## src/rtl/alu_seq_if.sv

```systemverilog
// Operand/result handshake bundle for alu_seq: operands+opcode toward the ALU, result+err back.
interface alu_seq_if #(parameter int N = 8);
    logic             in_valid;
    logic             in_ready;
    logic [N-1:0]     a;
    logic [N-1:0]     b;
    logic [2:0]       opcode;
    logic             out_valid;
    logic             out_ready;
    logic [2*N-1:0]   out;
    logic             err;

    modport master (
        output in_valid, a, b, opcode, out_ready,
        input  in_ready, out_valid, out, err
    );

    modport slave (
        input  in_valid, a, b, opcode, out_ready,
        output in_ready, out_valid, out, err
    );
endinterface

```

## src/rtl/alu_seq.sv

```systemverilog
// Sequential signed ALU: logic/add/sub in 1 cycle, mul/div iterative over N CALC cycles (latency N+1).
// One op in flight; in_ready only in IDLE, result held in DONE until out_ready.
module alu_seq #(
    parameter int N = 8
) (
    input  logic      clk,
    input  logic      rst_n,
    alu_seq_if.slave  bus
);
    localparam int W  = 2 * N;
    localparam int CW = $clog2(N);

    localparam logic [2:0] OP_ADD = 3'b000;
    localparam logic [2:0] OP_SUB = 3'b001;
    localparam logic [2:0] OP_MUL = 3'b010;
    localparam logic [2:0] OP_AND = 3'b011;
    localparam logic [2:0] OP_OR  = 3'b100;
    localparam logic [2:0] OP_XOR = 3'b101;
    localparam logic [2:0] OP_DIV = 3'b110;

    typedef enum logic [1:0] {IDLE = 2'd0, CALC = 2'd1, DONE = 2'd2} state_t;

    state_t         state_q, state_d;
    logic [CW-1:0]  cnt_q, cnt_d;
    logic [2:0]     op_q, op_d;
    logic [W-1:0]   opa_q, opa_d;
    logic [W-1:0]   acc_q, acc_d;
    logic [W-1:0]   out_q, out_d;
    logic [N-1:0]   opb_q, opb_d;
    logic [N-1:0]   araw_q, araw_d;
    logic           neg_q, neg_d;
    logic           sa_q, sa_d;
    logic           bz_q, bz_d;
    logic           err_q, err_d;

    logic [N-1:0]   a_mag, b_mag, quo, rem;
    logic [W-1:0]   a_ext, b_ext, sh;

    assign bus.in_ready  = (state_q == IDLE);
    assign bus.out_valid = (state_q == DONE);
    assign bus.out       = out_q;
    assign bus.err       = err_q;

    always_comb begin
        state_d = state_q;
        cnt_d   = cnt_q;
        op_d    = op_q;
        opa_d   = opa_q;
        acc_d   = acc_q;
        out_d   = out_q;
        opb_d   = opb_q;
        araw_d  = araw_q;
        neg_d   = neg_q;
        sa_d    = sa_q;
        bz_d    = bz_q;
        err_d   = err_q;
        quo     = '0;
        rem     = '0;
        sh      = '0;
        a_mag   = bus.a[N-1] ? (~bus.a + 1'b1) : bus.a;
        b_mag   = bus.b[N-1] ? (~bus.b + 1'b1) : bus.b;
        a_ext   = {{N{bus.a[N-1]}}, bus.a};
        b_ext   = {{N{bus.b[N-1]}}, bus.b};

        case (state_q)
            IDLE: begin
                if (bus.in_valid) begin
                    // Mul/div run on magnitudes; signs are reapplied on the last step.
                    op_d    = bus.opcode;
                    sa_d    = bus.a[N-1];
                    neg_d   = bus.a[N-1] ^ bus.b[N-1];
                    bz_d    = (bus.b == '0);
                    araw_d  = bus.a;
                    opb_d   = b_mag;
                    opa_d   = {{N{1'b0}}, a_mag};
                    acc_d   = (bus.opcode == OP_DIV) ? {{N{1'b0}}, a_mag} : '0;
                    cnt_d   = '0;
                    state_d = DONE;
                    err_d   = 1'b0;
                    case (bus.opcode)
                        OP_ADD: out_d = a_ext + b_ext;
                        OP_SUB: out_d = a_ext - b_ext;
                        OP_AND: out_d = a_ext & b_ext;
                        OP_OR:  out_d = a_ext | b_ext;
                        OP_XOR: out_d = a_ext ^ b_ext;
                        OP_MUL, OP_DIV: begin
                            state_d = CALC;
                            err_d   = err_q;
                        end
                        default: begin
                            out_d = '0;
                            err_d = 1'b1;
                        end
                    endcase
                end
            end
            CALC: begin
                cnt_d = cnt_q + 1'b1;
                if (op_q == OP_MUL) begin
                    acc_d = acc_q + (opb_q[0] ? opa_q : '0);
                    opa_d = {opa_q[W-2:0], 1'b0};
                    opb_d = {1'b0, opb_q[N-1:1]};
                end else begin
                    // Restoring division: acc = {partial remainder, dividend/quotient}.
                    sh = {acc_q[W-2:0], 1'b0};
                    if (sh[W-1:N] >= opb_q) begin
                        sh[W-1:N] = sh[W-1:N] - opb_q;
                        sh[0]     = 1'b1;
                    end
                    acc_d = sh;
                end
                if (cnt_q == CW'(N - 1)) begin
                    state_d = DONE;
                    cnt_d   = '0;
                    if (op_q == OP_MUL) begin
                        out_d = neg_q ? (~acc_d + 1'b1) : acc_d;
                        err_d = 1'b0;
                    end else if (bz_q) begin
                        out_d = {araw_q, {N{1'b1}}};
                        err_d = 1'b1;
                    end else begin
                        quo   = neg_q ? (~acc_d[N-1:0] + 1'b1) : acc_d[N-1:0];
                        rem   = sa_q ? (~acc_d[W-1:N] + 1'b1) : acc_d[W-1:N];
                        out_d = {rem, quo};
                        err_d = 1'b0;
                    end
                end
            end
            DONE: begin
                if (bus.out_ready) begin
                    state_d = IDLE;
                end
            end
            default: state_d = IDLE;
        endcase
    end

    always_ff @(posedge clk or negedge rst_n) begin
        if (!rst_n) begin
            state_q <= IDLE;
            cnt_q   <= '0;
            op_q    <= '0;
            opa_q   <= '0;
            acc_q   <= '0;
            out_q   <= '0;
            opb_q   <= '0;
            araw_q  <= '0;
            neg_q   <= 1'b0;
            sa_q    <= 1'b0;
            bz_q    <= 1'b0;
            err_q   <= 1'b0;
        end else begin
            state_q <= state_d;
            cnt_q   <= cnt_d;
            op_q    <= op_d;
            opa_q   <= opa_d;
            acc_q   <= acc_d;
            out_q   <= out_d;
            opb_q   <= opb_d;
            araw_q  <= araw_d;
            neg_q   <= neg_d;
            sa_q    <= sa_d;
            bz_q    <= bz_d;
            err_q   <= err_d;
        end
    end
endmodule
```

## src/flat_wrapper.sv

```systemverilog
// flat-port wrapper written by rule: the top's interface ports become plain ports
module alu_seq_flat 
#(
    parameter int N = 8
)
  (clk, rst_n, bus_in_valid, bus_a, bus_b, bus_opcode, bus_out_ready, bus_in_ready, bus_out_valid, bus_out, bus_err);
  alu_seq_if #(.N(N)) bus_i ();
  input  logic clk;
  input  logic rst_n;
  input wire logic [$bits(bus_i.in_valid)-1:0] bus_in_valid;
  input wire logic [$bits(bus_i.a)-1:0] bus_a;
  input wire logic [$bits(bus_i.b)-1:0] bus_b;
  input wire logic [$bits(bus_i.opcode)-1:0] bus_opcode;
  input wire logic [$bits(bus_i.out_ready)-1:0] bus_out_ready;
  output wire logic [$bits(bus_i.in_ready)-1:0] bus_in_ready;
  output wire logic [$bits(bus_i.out_valid)-1:0] bus_out_valid;
  output wire logic [$bits(bus_i.out)-1:0] bus_out;
  output wire logic [$bits(bus_i.err)-1:0] bus_err;
  assign bus_i.in_valid = bus_in_valid;
  assign bus_i.a = bus_a;
  assign bus_i.b = bus_b;
  assign bus_i.opcode = bus_opcode;
  assign bus_i.out_ready = bus_out_ready;
  assign bus_in_ready = bus_i.in_ready;
  assign bus_out_valid = bus_i.out_valid;
  assign bus_out = bus_i.out;
  assign bus_err = bus_i.err;
  alu_seq #(.N(N)) u_core (.clk(clk), .rst_n(rst_n), .bus(bus_i));
endmodule
```

## config.mk

```make
export PLATFORM = asap7
export DESIGN_NAME = alu_seq_flat
export DESIGN_NICKNAME = d
export VERILOG_FILES = /design/src/rtl/alu_seq_if.sv /design/src/rtl/alu_seq.sv /design/src/flat_wrapper.sv
export SDC_FILE = /design/constraint.sdc
export NUM_CORES = 1
export LEC_CHECK = 0
export ABC_AREA = 1
export BUFFER_PORTS_ARGS = -buffer_cell BUFx2_ASAP7_75t_R
export CORE_MARGIN = 1.2
export CORE_UTILIZATION = 57
export CORNER = BC
export CTS_BUF_LIST = BUFx16f_ASAP7_75t_R
export CTS_CLUSTER_DIAMETER = 30
export DETAILED_ROUTE_END_ITERATION = 6
export HOLD_SLACK_MARGIN = 10.0
export PLACE_DENSITY = 0.86
export SYNTH_ARGS = -nofsm -noshare
export SYNTH_HDL_FRONTEND = slang
export SYNTH_SLANG_ARGS = --single-unit
export TNS_END_PERCENT = 5
```

## constraint.sdc

```tcl
# times in ps, capacitances in fF
create_clock -name clk -period 390 [get_ports clk]
set_input_delay 39 -clock clk [delete_from_list [all_inputs] [get_ports clk]]
set_output_delay 39 -clock clk [all_outputs]
set_load 10 [all_outputs]
```

==> results.ini, run 1 <==
[power_and_ir_drop]
p_per_area_nw_per_um2=32700
ir_worst_vdd_mv=9.98
p_leak_nw=70.9
power_mw=4.09

[final_layout]
nFillCells=982
area_growth_pct=9.94
num_antenna_cells=0
nets=1088
fin_util_pct=64.7
final_cell_count_no_fill=1164
final_cell_area_um2=125
drive_gt1_share_pct=22.6

[clocking]
clk_latency_ps=39
clk_pin_slew_ps=10
cts_made_buffers=9
clockRootBuffer=BUFx16f
cts_tree=done
htreeDepth=3
cts_sinks=75
clockBufferDepth=2
cts_hold_buf=0

[critical_path]
endpoint=u_core.bus.out[11]
critPathCaptureType=register
crit_path_start_kind=register
rr_startpoint=u_core.opb_q[0]
worstPathArrival_ps=397
cp-startpoint=u_core.opb_q[0]
rr_endpoint=u_core.bus.out[11]
cp_data_required_time_ps=413
rr_worst_depth=18
cp_max_fo=18
reg2reg_slack_ps=16
critical_path_class=reg -> reg

[detailed_routing]
ant_nets=0
wl_um=2500
num_vias=8583
drtIter0Drc=231
drc=0
viasPerCell=7.37
drt-pass1-iter-count=4
wire_per_inst_um=2.15

[global_route]
grt_max_degree=62
grt_pass1_wl_um=3980
grt_pass1_vias=7946
grt-ovfl-total=0
grtUsageTotal_pct=11.5

[timing]
fin_crit_sh_pct=95.9
hold_violations=0
fin_skew_ps=3.19
fmax_ghz=2.67
drv_slew=0
setup-violations-final=0
relSlewSlack_pct=31.7
timing.final.ws_setup_ps=15.9
fin_crit_ps=374
max_slew.worst_pin.slew_ps=219

[logic_synthesis]
ys_top_cells_by_count=INVx1 (139), NOR2x1 (106), AO21x1 (96)
async_flop_share_pct=100
synth.most_common_cell=INVx1
synth.largest_area_cell=DFFASRHQNx1
ys.flop_type=DFFASRHQNx1
yosysWarnings=1
syn_area_um2=114
synthDistinctLibCells=40
syn_avg_cell_area_um2=0.120
synth-seq-cells=75
netlist_instances=950
ys_seq_area_share_pct=25.0
yosys-top-cells-area=DFFASRHQNx1 (25%), NOR2x1 (8.2%), OAI21x1 (7.5%)
synth.top_cell.area_share_pct=25.0

[placed_design]
placed_area_um2=121
hpwl_um=1980
place_inst=1143
portBuffers=41
gp_congestion=0.622
pre_cts_ws_ps=5.16

[floorplanning]
core_region_area_um2=193
ioPinCount=42
start_util_pct=58.8
fp.dieH_um=16.5
die_area_um2=273
die_w_um=16.5
rows=51

[hold_path]
hold_class=in -> reg

[run]
maxCapViolCount=0

[outcome]
outcome=finished clean

state kept, by name, summed over array words and instances (netlist names):
register / count
u_core.bz_q: 1
u_core.op_q: 3
u_core.acc_q: 16
u_core.bus.err: 1
u_core.opa_q: 16
u_core.opb_q: 8
u_core.cnt_q: 3
u_core.bus.out: 16
u_core.araw_q: 7
u_core.sa_q: 1
u_core.neg_q: 1
u_core.state_q: 2
routing by layer:
layer / global-route usage [%] / vias up / routed length, µm / share of wire [%]
M2: 26.6 / 4683 / 846 / 34
M7: 0 / - / 0 / 0
M3: 24.3 / 598 / 1270 / 51
M4: 2.28 / 75 / 305 / 12
M1: - / 3225 / - / -
M6: 0 / 0 / 0 / 0
M5: 2.44 / 2 / 82 / 3.3
worst min path at each step:
| stage | cells after the start | from | slack (ps) | end |
|---|---|---|---|---|
| 2_1_floorplan | 0 | rst_n | 22 | u_core.acc_q[0] |
| 3_3_place_gp | 1 | u_core.bus.out[3] | 38 | u_core.bus.out[3] |
| 3_5_place_dp | 1 | u_core.bus.out[3] | 39 | u_core.bus.out[3] |
| 4_1_cts | 2 | bus_a[6] | 19 | u_core.araw_q[6] |
| 5_1_grt | 2 | bus_a[6] | 19 | u_core.araw_q[6] |
| 6_report | 2 | bus_a[3] | 20 | u_core.araw_q[3] |
worst max-delay path, stage by stage (launching register included):
cell and delay (ps):
DFFASRHQNx1 45, BUFx10 27, INVx1 17, NAND2x1 12
FAx1 26, NAND3x1 15, OAI21x1 26, AOI21x1 24
XOR2x1 23, AOI21x1 20, NAND2x2 11, NOR2x2 12
NAND2x2 15, NAND2x1 19, NAND2x1 13, XOR2x1 20
NOR2x1 10, OAI21x1 9, AOI21x1 11
metrics by stage:
step                TNS [ps]  hold slack (ps)
floorplan                  0             22.1
global placement           0             38.0
detailed placement         0             39.0
CTS                        0             19.2
global route          -0.908             18.8
finish                     0             19.5
layout make-up:
class	instances	area [µm²]	area share [%]
Multi-Input combinational cell	688	75.3	60.3
Sequential cell	75	28.4	22.7
Inverter	143	6.34	5.07
Timing Repair Buffer	65	5.29	4.23
Tie cell	75	3.28	2.62
Tap cell	102	2.97	2.38
Clock buffer	9	2.89	2.31
Clock inverter	7	0.467	0.373
logic make-up after synthesis:
| group | count (synthesis) | share of synthesized area [%] |
|---|---|---|
| xor gates and xnor gates | 55 | 7.80 |
| buffers and inverters | 186 | 8.87 |
| DFF | 75 | 25.0 |
| other | 1 | 0.0385 |
| and+or+nand+nor | 315 | 26.8 |
| adders and majority gates | 10 | 1.67 |
| AOI/OAI and AO/OA | 308 | 29.9 |
cell usage in the layout (no fill, tap or decap), types with 34 or more instances in the layout:
master / count
XOR2x2: 42
NAND2x1: 90
BUFx2: 41
OAI21x1: 73
AND2x2: 34
AND3x1: 37
AO21x1: 95
INVx1: 139
TIEHIx1: 75
AOI21x1: 60
DFFASRHQNx1: 75
NOR2x1: 104
report_power, final:
group	internal, mW	switching (mW)	total (mW)
Clock	0.216	0.137	0.353
Sequential	0.454	0.146	0.599
Combinational	1.23	1.90	3.14
repair_timing:
| item | in CTS | in global routing |
|---|---|---|
| gates resized for setup | 0 | 3 |
| setup endpoints to repair | 0 | 8 |
| setup buffers | 0 | 5 |
| hold endpoints to repair | 0 | 0 |
Note: power is estimated with default switching activity, not from simulation.
==> run 2: changes to the inputs <==
--- a/config.mk
+++ b/config.mk
@@ -7,6 +7,7 @@
 export LEC_CHECK = 0
 export ABC_AREA = 1
 export BUFFER_PORTS_ARGS = -buffer_cell BUFx2_ASAP7_75t_R
+export CORE_ASPECT_RATIO = 2
 export CORE_MARGIN = 1.2
 export CORE_UTILIZATION = 57
 export CORNER = BC
==> constraint.sdc (replaced) <==
# times in ps, capacitances in fF
create_clock -name clk -period 330 [get_ports clk]
set_input_delay 33 -clock clk [delete_from_list [all_inputs] [get_ports clk]]
set_output_delay 33 -clock clk [all_outputs]
set_load 10 [all_outputs]
==> results.ini, run 2 (synthesis gave the netlist of run 1 again) <==
[timing]
max_slew.worst_pin.slew_ps=143  ; -75.3 ps
fmax_ghz=2.80  ; +4.7%
fin_skew_ps=3.16  ; -0.0339 ps
drv_slew=0  ; unchanged
setup-violations-final=10  ; +10
fin_crit_ps=357  ; -16.9 ps
relSlewSlack_pct=55.2  ; +24 points
hold_violations=0  ; unchanged
rsz0062_at_grt=true
timing.final.ws_setup_ps=-27.2  ; -43.1 ps
fin_crit_sh_pct=108  ; +12 points

[floorplanning]
fp.dieH_um=22.4  ; +35%
rows=73  ; +43%
die_w_um=12.4  ; -25%
die_area_um2=277  ; +1.5%
start_util_pct=58.1  ; -0.75 points
core_region_area_um2=196  ; +1.3%
ioPinCount=42  ; unchanged

[detailed_routing]
drc=0  ; unchanged
ant_nets=0  ; unchanged
wl_m4_um=254  ; -17%
drt-pass1-iter-count=4  ; unchanged
wl_m3_um=1750  ; +39%
viasPerCell=7.07  ; -4.2%
wl_um=3050  ; +22%
num_vias=9441  ; +10%
top_layer=M7
m2Wirelength_um=716  ; -15%
drtIter0Drc=217  ; -6.1%
wire_per_inst_um=2.28  ; +6.3%

[run]
maxCapViolCount=0  ; unchanged

[final_layout]
final_common_cell=BUFx3
nets=1216  ; +12%
area_growth_pct=22.3
final_cell_mix=BUFx3 (139), INVx1 (136), NOR2x1 (102)
drive_gt1_share_pct=31.3  ; +8.7 points
num_antenna_cells=0  ; unchanged
fin_util_pct=71.0  ; +6.4 points

[outcome]
violations=negative setup slack
outcome=finished, violations left

[placed_design]
pre_cts_ws_ps=-25.7  ; -30.9 ps
portBuffers=41  ; unchanged
gp_congestion=0.665  ; +6.9%
hpwl_um=2450  ; +24%

[clocking]
cts_sinks=75  ; unchanged
clockRootBuffer=BUFx16f
cts_tree=done
clockBufferDepth=2  ; unchanged
clk_latency_ps=41  ; +2 ps
htreeDepth=3  ; unchanged
clk_pin_slew_ps=11  ; about the same
cts_made_buffers=9  ; unchanged

[critical_path]
endpoint=u_core.bus.out[13]
reg2reg_slack_ps=-27  ; -43 ps
cp_max_fo=8  ; -10
critical_path_class=reg -> reg
cp_data_required_time_ps=354  ; -59 ps
critPathCaptureType=register
cp_cell_sequence=BUFx6f, BUFx3, NOR2x2, XOR2x2, NAND2x1, NOR2x1, AOI21x1, INVx1, NAND2x1, NAND2x1, NAND2x1, NAND2x1, NOR2x2, NAND2x2, NAND2x2, XOR2x2, AOI21x1, OAI21x1, AOI21x1
slowest_stage=DFFASRHQNx1
crit_family=simple AND/OR/NAND/NOR gates
rr_startpoint=u_core.opb_q[0]
worst-path-buf-inv=3  ; +1
rr_endpoint=u_core.bus.out[13]
cp-startpoint=u_core.opb_q[0]
critical_path_depth=19  ; +1
worstPathArrival_ps=381  ; -16 ps
critical-path-max-stage-delay_ps=57  ; +12 ps
rr_worst_depth=19  ; +1
path_common_cell=NAND2x1
crit_path_start_kind=register

[global_route]
grt_max_degree=40  ; -35%
grtUsageTotal_pct=13.5  ; +2.0 points
grt-ovfl-total=0  ; unchanged
grt_pass1_wl_um=4640  ; +17%
grt_pass1_vias=9169  ; +15%

[hold_path]
hold_class=in -> reg

-- run 2: repair_timing --
action | in CTS | in global routing
resized for setup | 12 | 1
pin swaps | 27 | 13
endpoints found under the hold margin | 1 | 0
setup buffers | 4 | 1
hold buffers | 1 | 0
setup endpoints to repair | 10 | 12
gates cloned | 0 | 0
-- run 2: how the worst min path moves through the flow --
stage	cells past startpoint	start	end
floorplan	0	rst_n	u_core.acc_q[0]
global placement	1	u_core.bus.out[3]	u_core.bus.out[3]
detailed placement	1	u_core.bus.out[0]	u_core.bus.out[0]
CTS	2	bus_a[6]	u_core.araw_q[6]
global route	2	bus_a[6]	u_core.araw_q[6]
finish	2	bus_a[6]	u_core.araw_q[6]
-- run 2: worst reg2reg max path, delay by kind of cell, from the launching register on --
kind | cells | stage delay (ps)
AO/OA/AOI/OAI | 4 | 43
XOR/XNOR | 2 | 51
buffers and inverters | 3 | 57
flip-flops | 1 | 57
AND/OR/NAND/NOR | 10 | 134
-- run 2: per-stage QoR --
step | cells | cell area (µm²) | hold WS, ps | setup TNS, ps
detailed placement | 1314 | 134 | 38.8 | -212
global route | 1336 | 139 | 11.2 | -324
global placement | 1314 | 134 | 38.1 | -147
finish | 1336 | 139 | 12.4 | -222
floorplan | 1024 | 117 | 16.1 | -544
CTS | 1335 | 139 | 10.0 | -151
-- run 2: layout make-up --
cell class / count / area [µm²]
clock buffers: 9 / 2.89
flip-flops and latches: 75 / 28.4
inverters: 143 / 6.37
well taps: 146 / 4.26
tie cells: 75 / 3.28
clock inverters: 7 / 1.34
repair buffers: 193 / 17.1
multi-input cells: 688 / 75.4
fillers: 898 / 56.7
-- run 2: layer usage --
layer,vias up,GRT usage (%)
M4,161,2.20
M6,4,0.0232
M3,715,32.0
M1,3481,-
M5,4,9.26
M2,5076,21.3
M7,-,0.299
Power of run 2 is not shown: default switching activity piles up to over one toggle a cycle in this logic, so the estimate is an artifact.
==> run 3: changes to the inputs <==
--- a/config.mk
+++ b/config.mk
@@ -16,6 +16,7 @@
 export DETAILED_ROUTE_END_ITERATION = 6
 export HOLD_SLACK_MARGIN = 10.0
 export PLACE_DENSITY = 0.86
+export SKIP_LAST_GASP = 1
 export SYNTH_ARGS = -nofsm -noshare
 export SYNTH_HDL_FRONTEND = slang
 export SYNTH_SLANG_ARGS = --single-unit
==> results.ini, run 3 (synthesis gave the netlist of run 1 again) <==
[placed_design]
portBuffers=41  ; unchanged
place_inst=1314  ; unchanged
hpwl_um=2450  ; unchanged
gp_congestion=0.665  ; unchanged
placed_area_um2=134  ; unchanged

[detailed_routing]
drc=0  ; unchanged
wire_per_inst_um=2.28  ; -0.29%
wl_m4_um=259  ; +2.0%
num_vias=9451  ; +0.11%
wl_m3_um=1740  ; -0.86%
wl_um=3040  ; -0.36%
drtIter0Drc=190  ; -12%
m2Wirelength_um=714  ; -0.28%
drt-pass1-iter-count=4  ; unchanged
viasPerCell=7.08  ; +0.18%
ant_nets=0  ; unchanged

[timing]
setup-violations-final=11  ; +1
hold_violations=0  ; unchanged
fmax_ghz=2.80  ; about the same
max_slew.worst_pin.slew_ps=141  ; -2.22 ps
fin_crit_sh_pct=108  ; about the same
rsz0062_at_grt=true
fin_crit_ps=357  ; +0.166 ps
relSlewSlack_pct=55.9  ; +0.69 points
fin_skew_ps=3.95  ; +0.797 ps
timing.final.ws_setup_ps=-27.4  ; -0.166 ps
holdWs_ps=12.7  ; +0.359 ps
drv_slew=0  ; unchanged

[run]
maxCapViolCount=0  ; unchanged

[critical_path]
cp_data_required_time_ps=354  ; about the same
critical_path_class=reg -> reg
crit_path_start_kind=register
cp_max_fo=5  ; -3
critPathCaptureType=register
worstPathArrival_ps=381  ; about the same
slowest_stage=DFFASRHQNx1
path_common_cell=OAI21x1
cp_cell_sequence=INVx2, NOR2x2, FAx1, INVx1, BUFx3, FAx1, INVx1, NOR2x1, OA21x2, XNOR2x2, AOI21x1, NAND2x1, OAI21x1, NOR2x2, NAND3x1, OAI21x1, AND2x2, OAI21x1, NAND2x1, AOI21x1
crit_family=simple AND/OR/NAND/NOR gates
critical-path-max-stage-delay_ps=47  ; -11 ps
worst-path-buf-inv=4  ; +1

[clocking]
cts_made_buffers=9  ; unchanged
cts_sinks=75  ; unchanged
clk_latency_ps=41  ; about the same
clockRootBuffer=BUFx16f
clockBufferDepth=2  ; unchanged
htreeDepth=3  ; unchanged
clk_pin_slew_ps=11  ; about the same
cts_tree=done

[final_layout]
final_cell_count_no_fill=1335  ; -0.075%
multi_input_area_um2=75.4  ; about the same
seq_area_um2=28.4  ; unchanged
nFillCells=903  ; +0.56%
drive_gt1_share_pct=31.2  ; -0.14 points
final_cell_mix=BUFx3 (138), INVx1 (136), NOR2x1 (103)
nets=1215  ; -0.082%
final_common_cell=BUFx3
final_cell_area_um2=139  ; -0.10%
area_growth_pct=22.2
num_antenna_cells=0  ; unchanged

[power_and_ir_drop]
p_per_area_nw_per_um2=39900
ir_worst_vdd_mv=13.3
p_leak_nw=83.9
power_mw=5.54

[floorplanning]
fp.dieH_um=22.4  ; unchanged
rows=73  ; unchanged
ioPinCount=42  ; unchanged
core_region_area_um2=196  ; unchanged
die_w_um=12.4  ; unchanged
start_util_pct=58.1  ; unchanged
die_area_um2=277  ; unchanged

[outcome]
outcome=finished, violations left
violations=negative setup slack

[global_route]
gr-usage-m4_pct=2.20  ; unchanged
grt_pass1_vias=9174  ; +0.055%
grt_util_m3_pct=32.0  ; unchanged
grt-ovfl-total=0  ; unchanged
grt_util_m2_pct=21.3  ; unchanged
grt_pass1_wl_um=4640  ; unchanged
grt_max_degree=40  ; unchanged
gr-max-usage-layer=M3
grtUsageTotal_pct=13.5  ; unchanged

[hold_path]
hold_class=in -> reg

==> run 3: what timing repair did <==
action / in CTS / in global routing
endpoints found under the hold margin: 1 / 0
setup buffers: 4 / 0
hold buffers: 1 / 0
pin swaps: 22 / 4
setup endpoints to repair: 10 / 12
resized for setup: 12 / 0
==> run 3: per-stage QoR <==
step,setup WS (ps),util [%],TNS [ps]
floorplan,-57.2,-,-544
global route,-36.0,71.0,-323
finish,-27.4,71.0,-225
global placement,-19.3,68.4,-147
detailed placement,-25.7,68.4,-212
CTS,-19.4,71.0,-155
==> run 3: per-layer routing <==
metal	vias up	share of wire, %
M2	5087	23
M5	2	11
M4	174	8.5
M1	3481	-
M3	705	57
M6	2	0
M7	-	0.26
==> run 3: report_power, final <==
part	switching [mW]	internal, mW	total (mW)
Sequential	0.141	0.535	0.676
Clock	0.180	0.264	0.444
Combinational	2.50	1.92	4.42
Total	2.82	2.72	5.54
==> run 3: layout make-up <==
class | count | share of cell area, %
Multi-Input combinational cell | 688 | 54.2
Sequential cell | 75 | 20.5
Timing Repair Buffer | 192 | 12.2
Inverter | 143 | 4.59
Tap cell | 146 | 3.06
Tie cell | 75 | 2.36
Clock buffer | 9 | 2.08
Clock inverter | 7 | 0.965
==> run 3: final timing paths <==
kind	depth (start not counted)	slack [ps]	start	to
worst max-delay path	20	-27	u_core.acc_q[7]	u_core.bus.out[15]
worst min-delay path	2	13	bus_a[6]	u_core.araw_q[6]
worst max register to register	20	-27	u_core.acc_q[7]	u_core.bus.out[15]
worst min register to register	1	39	u_core.bus.out[0]	u_core.bus.out[0]
max in group asynchronous	2	234	rst_n	u_core.opa_q[13]
min in group asynchronous	1	15	rst_n	u_core.bus.out[9]
==> run 3: worst register-to-register path: stages, from the launching register on <==
cell and delay [ps]:
DFFASRHQNx1 47, INVx2 13, NOR2x2 10, FAx1 22
INVx1 14, BUFx3 18, FAx1 17, INVx1 14
NOR2x1 12, OA21x2 19, XNOR2x2 26, AOI21x1 10
NAND2x1 12, OAI21x1 17, NOR2x2 15, NAND3x1 15
OAI21x1 11, AND2x2 21, OAI21x1 11, NAND2x1 9
AOI21x1 9
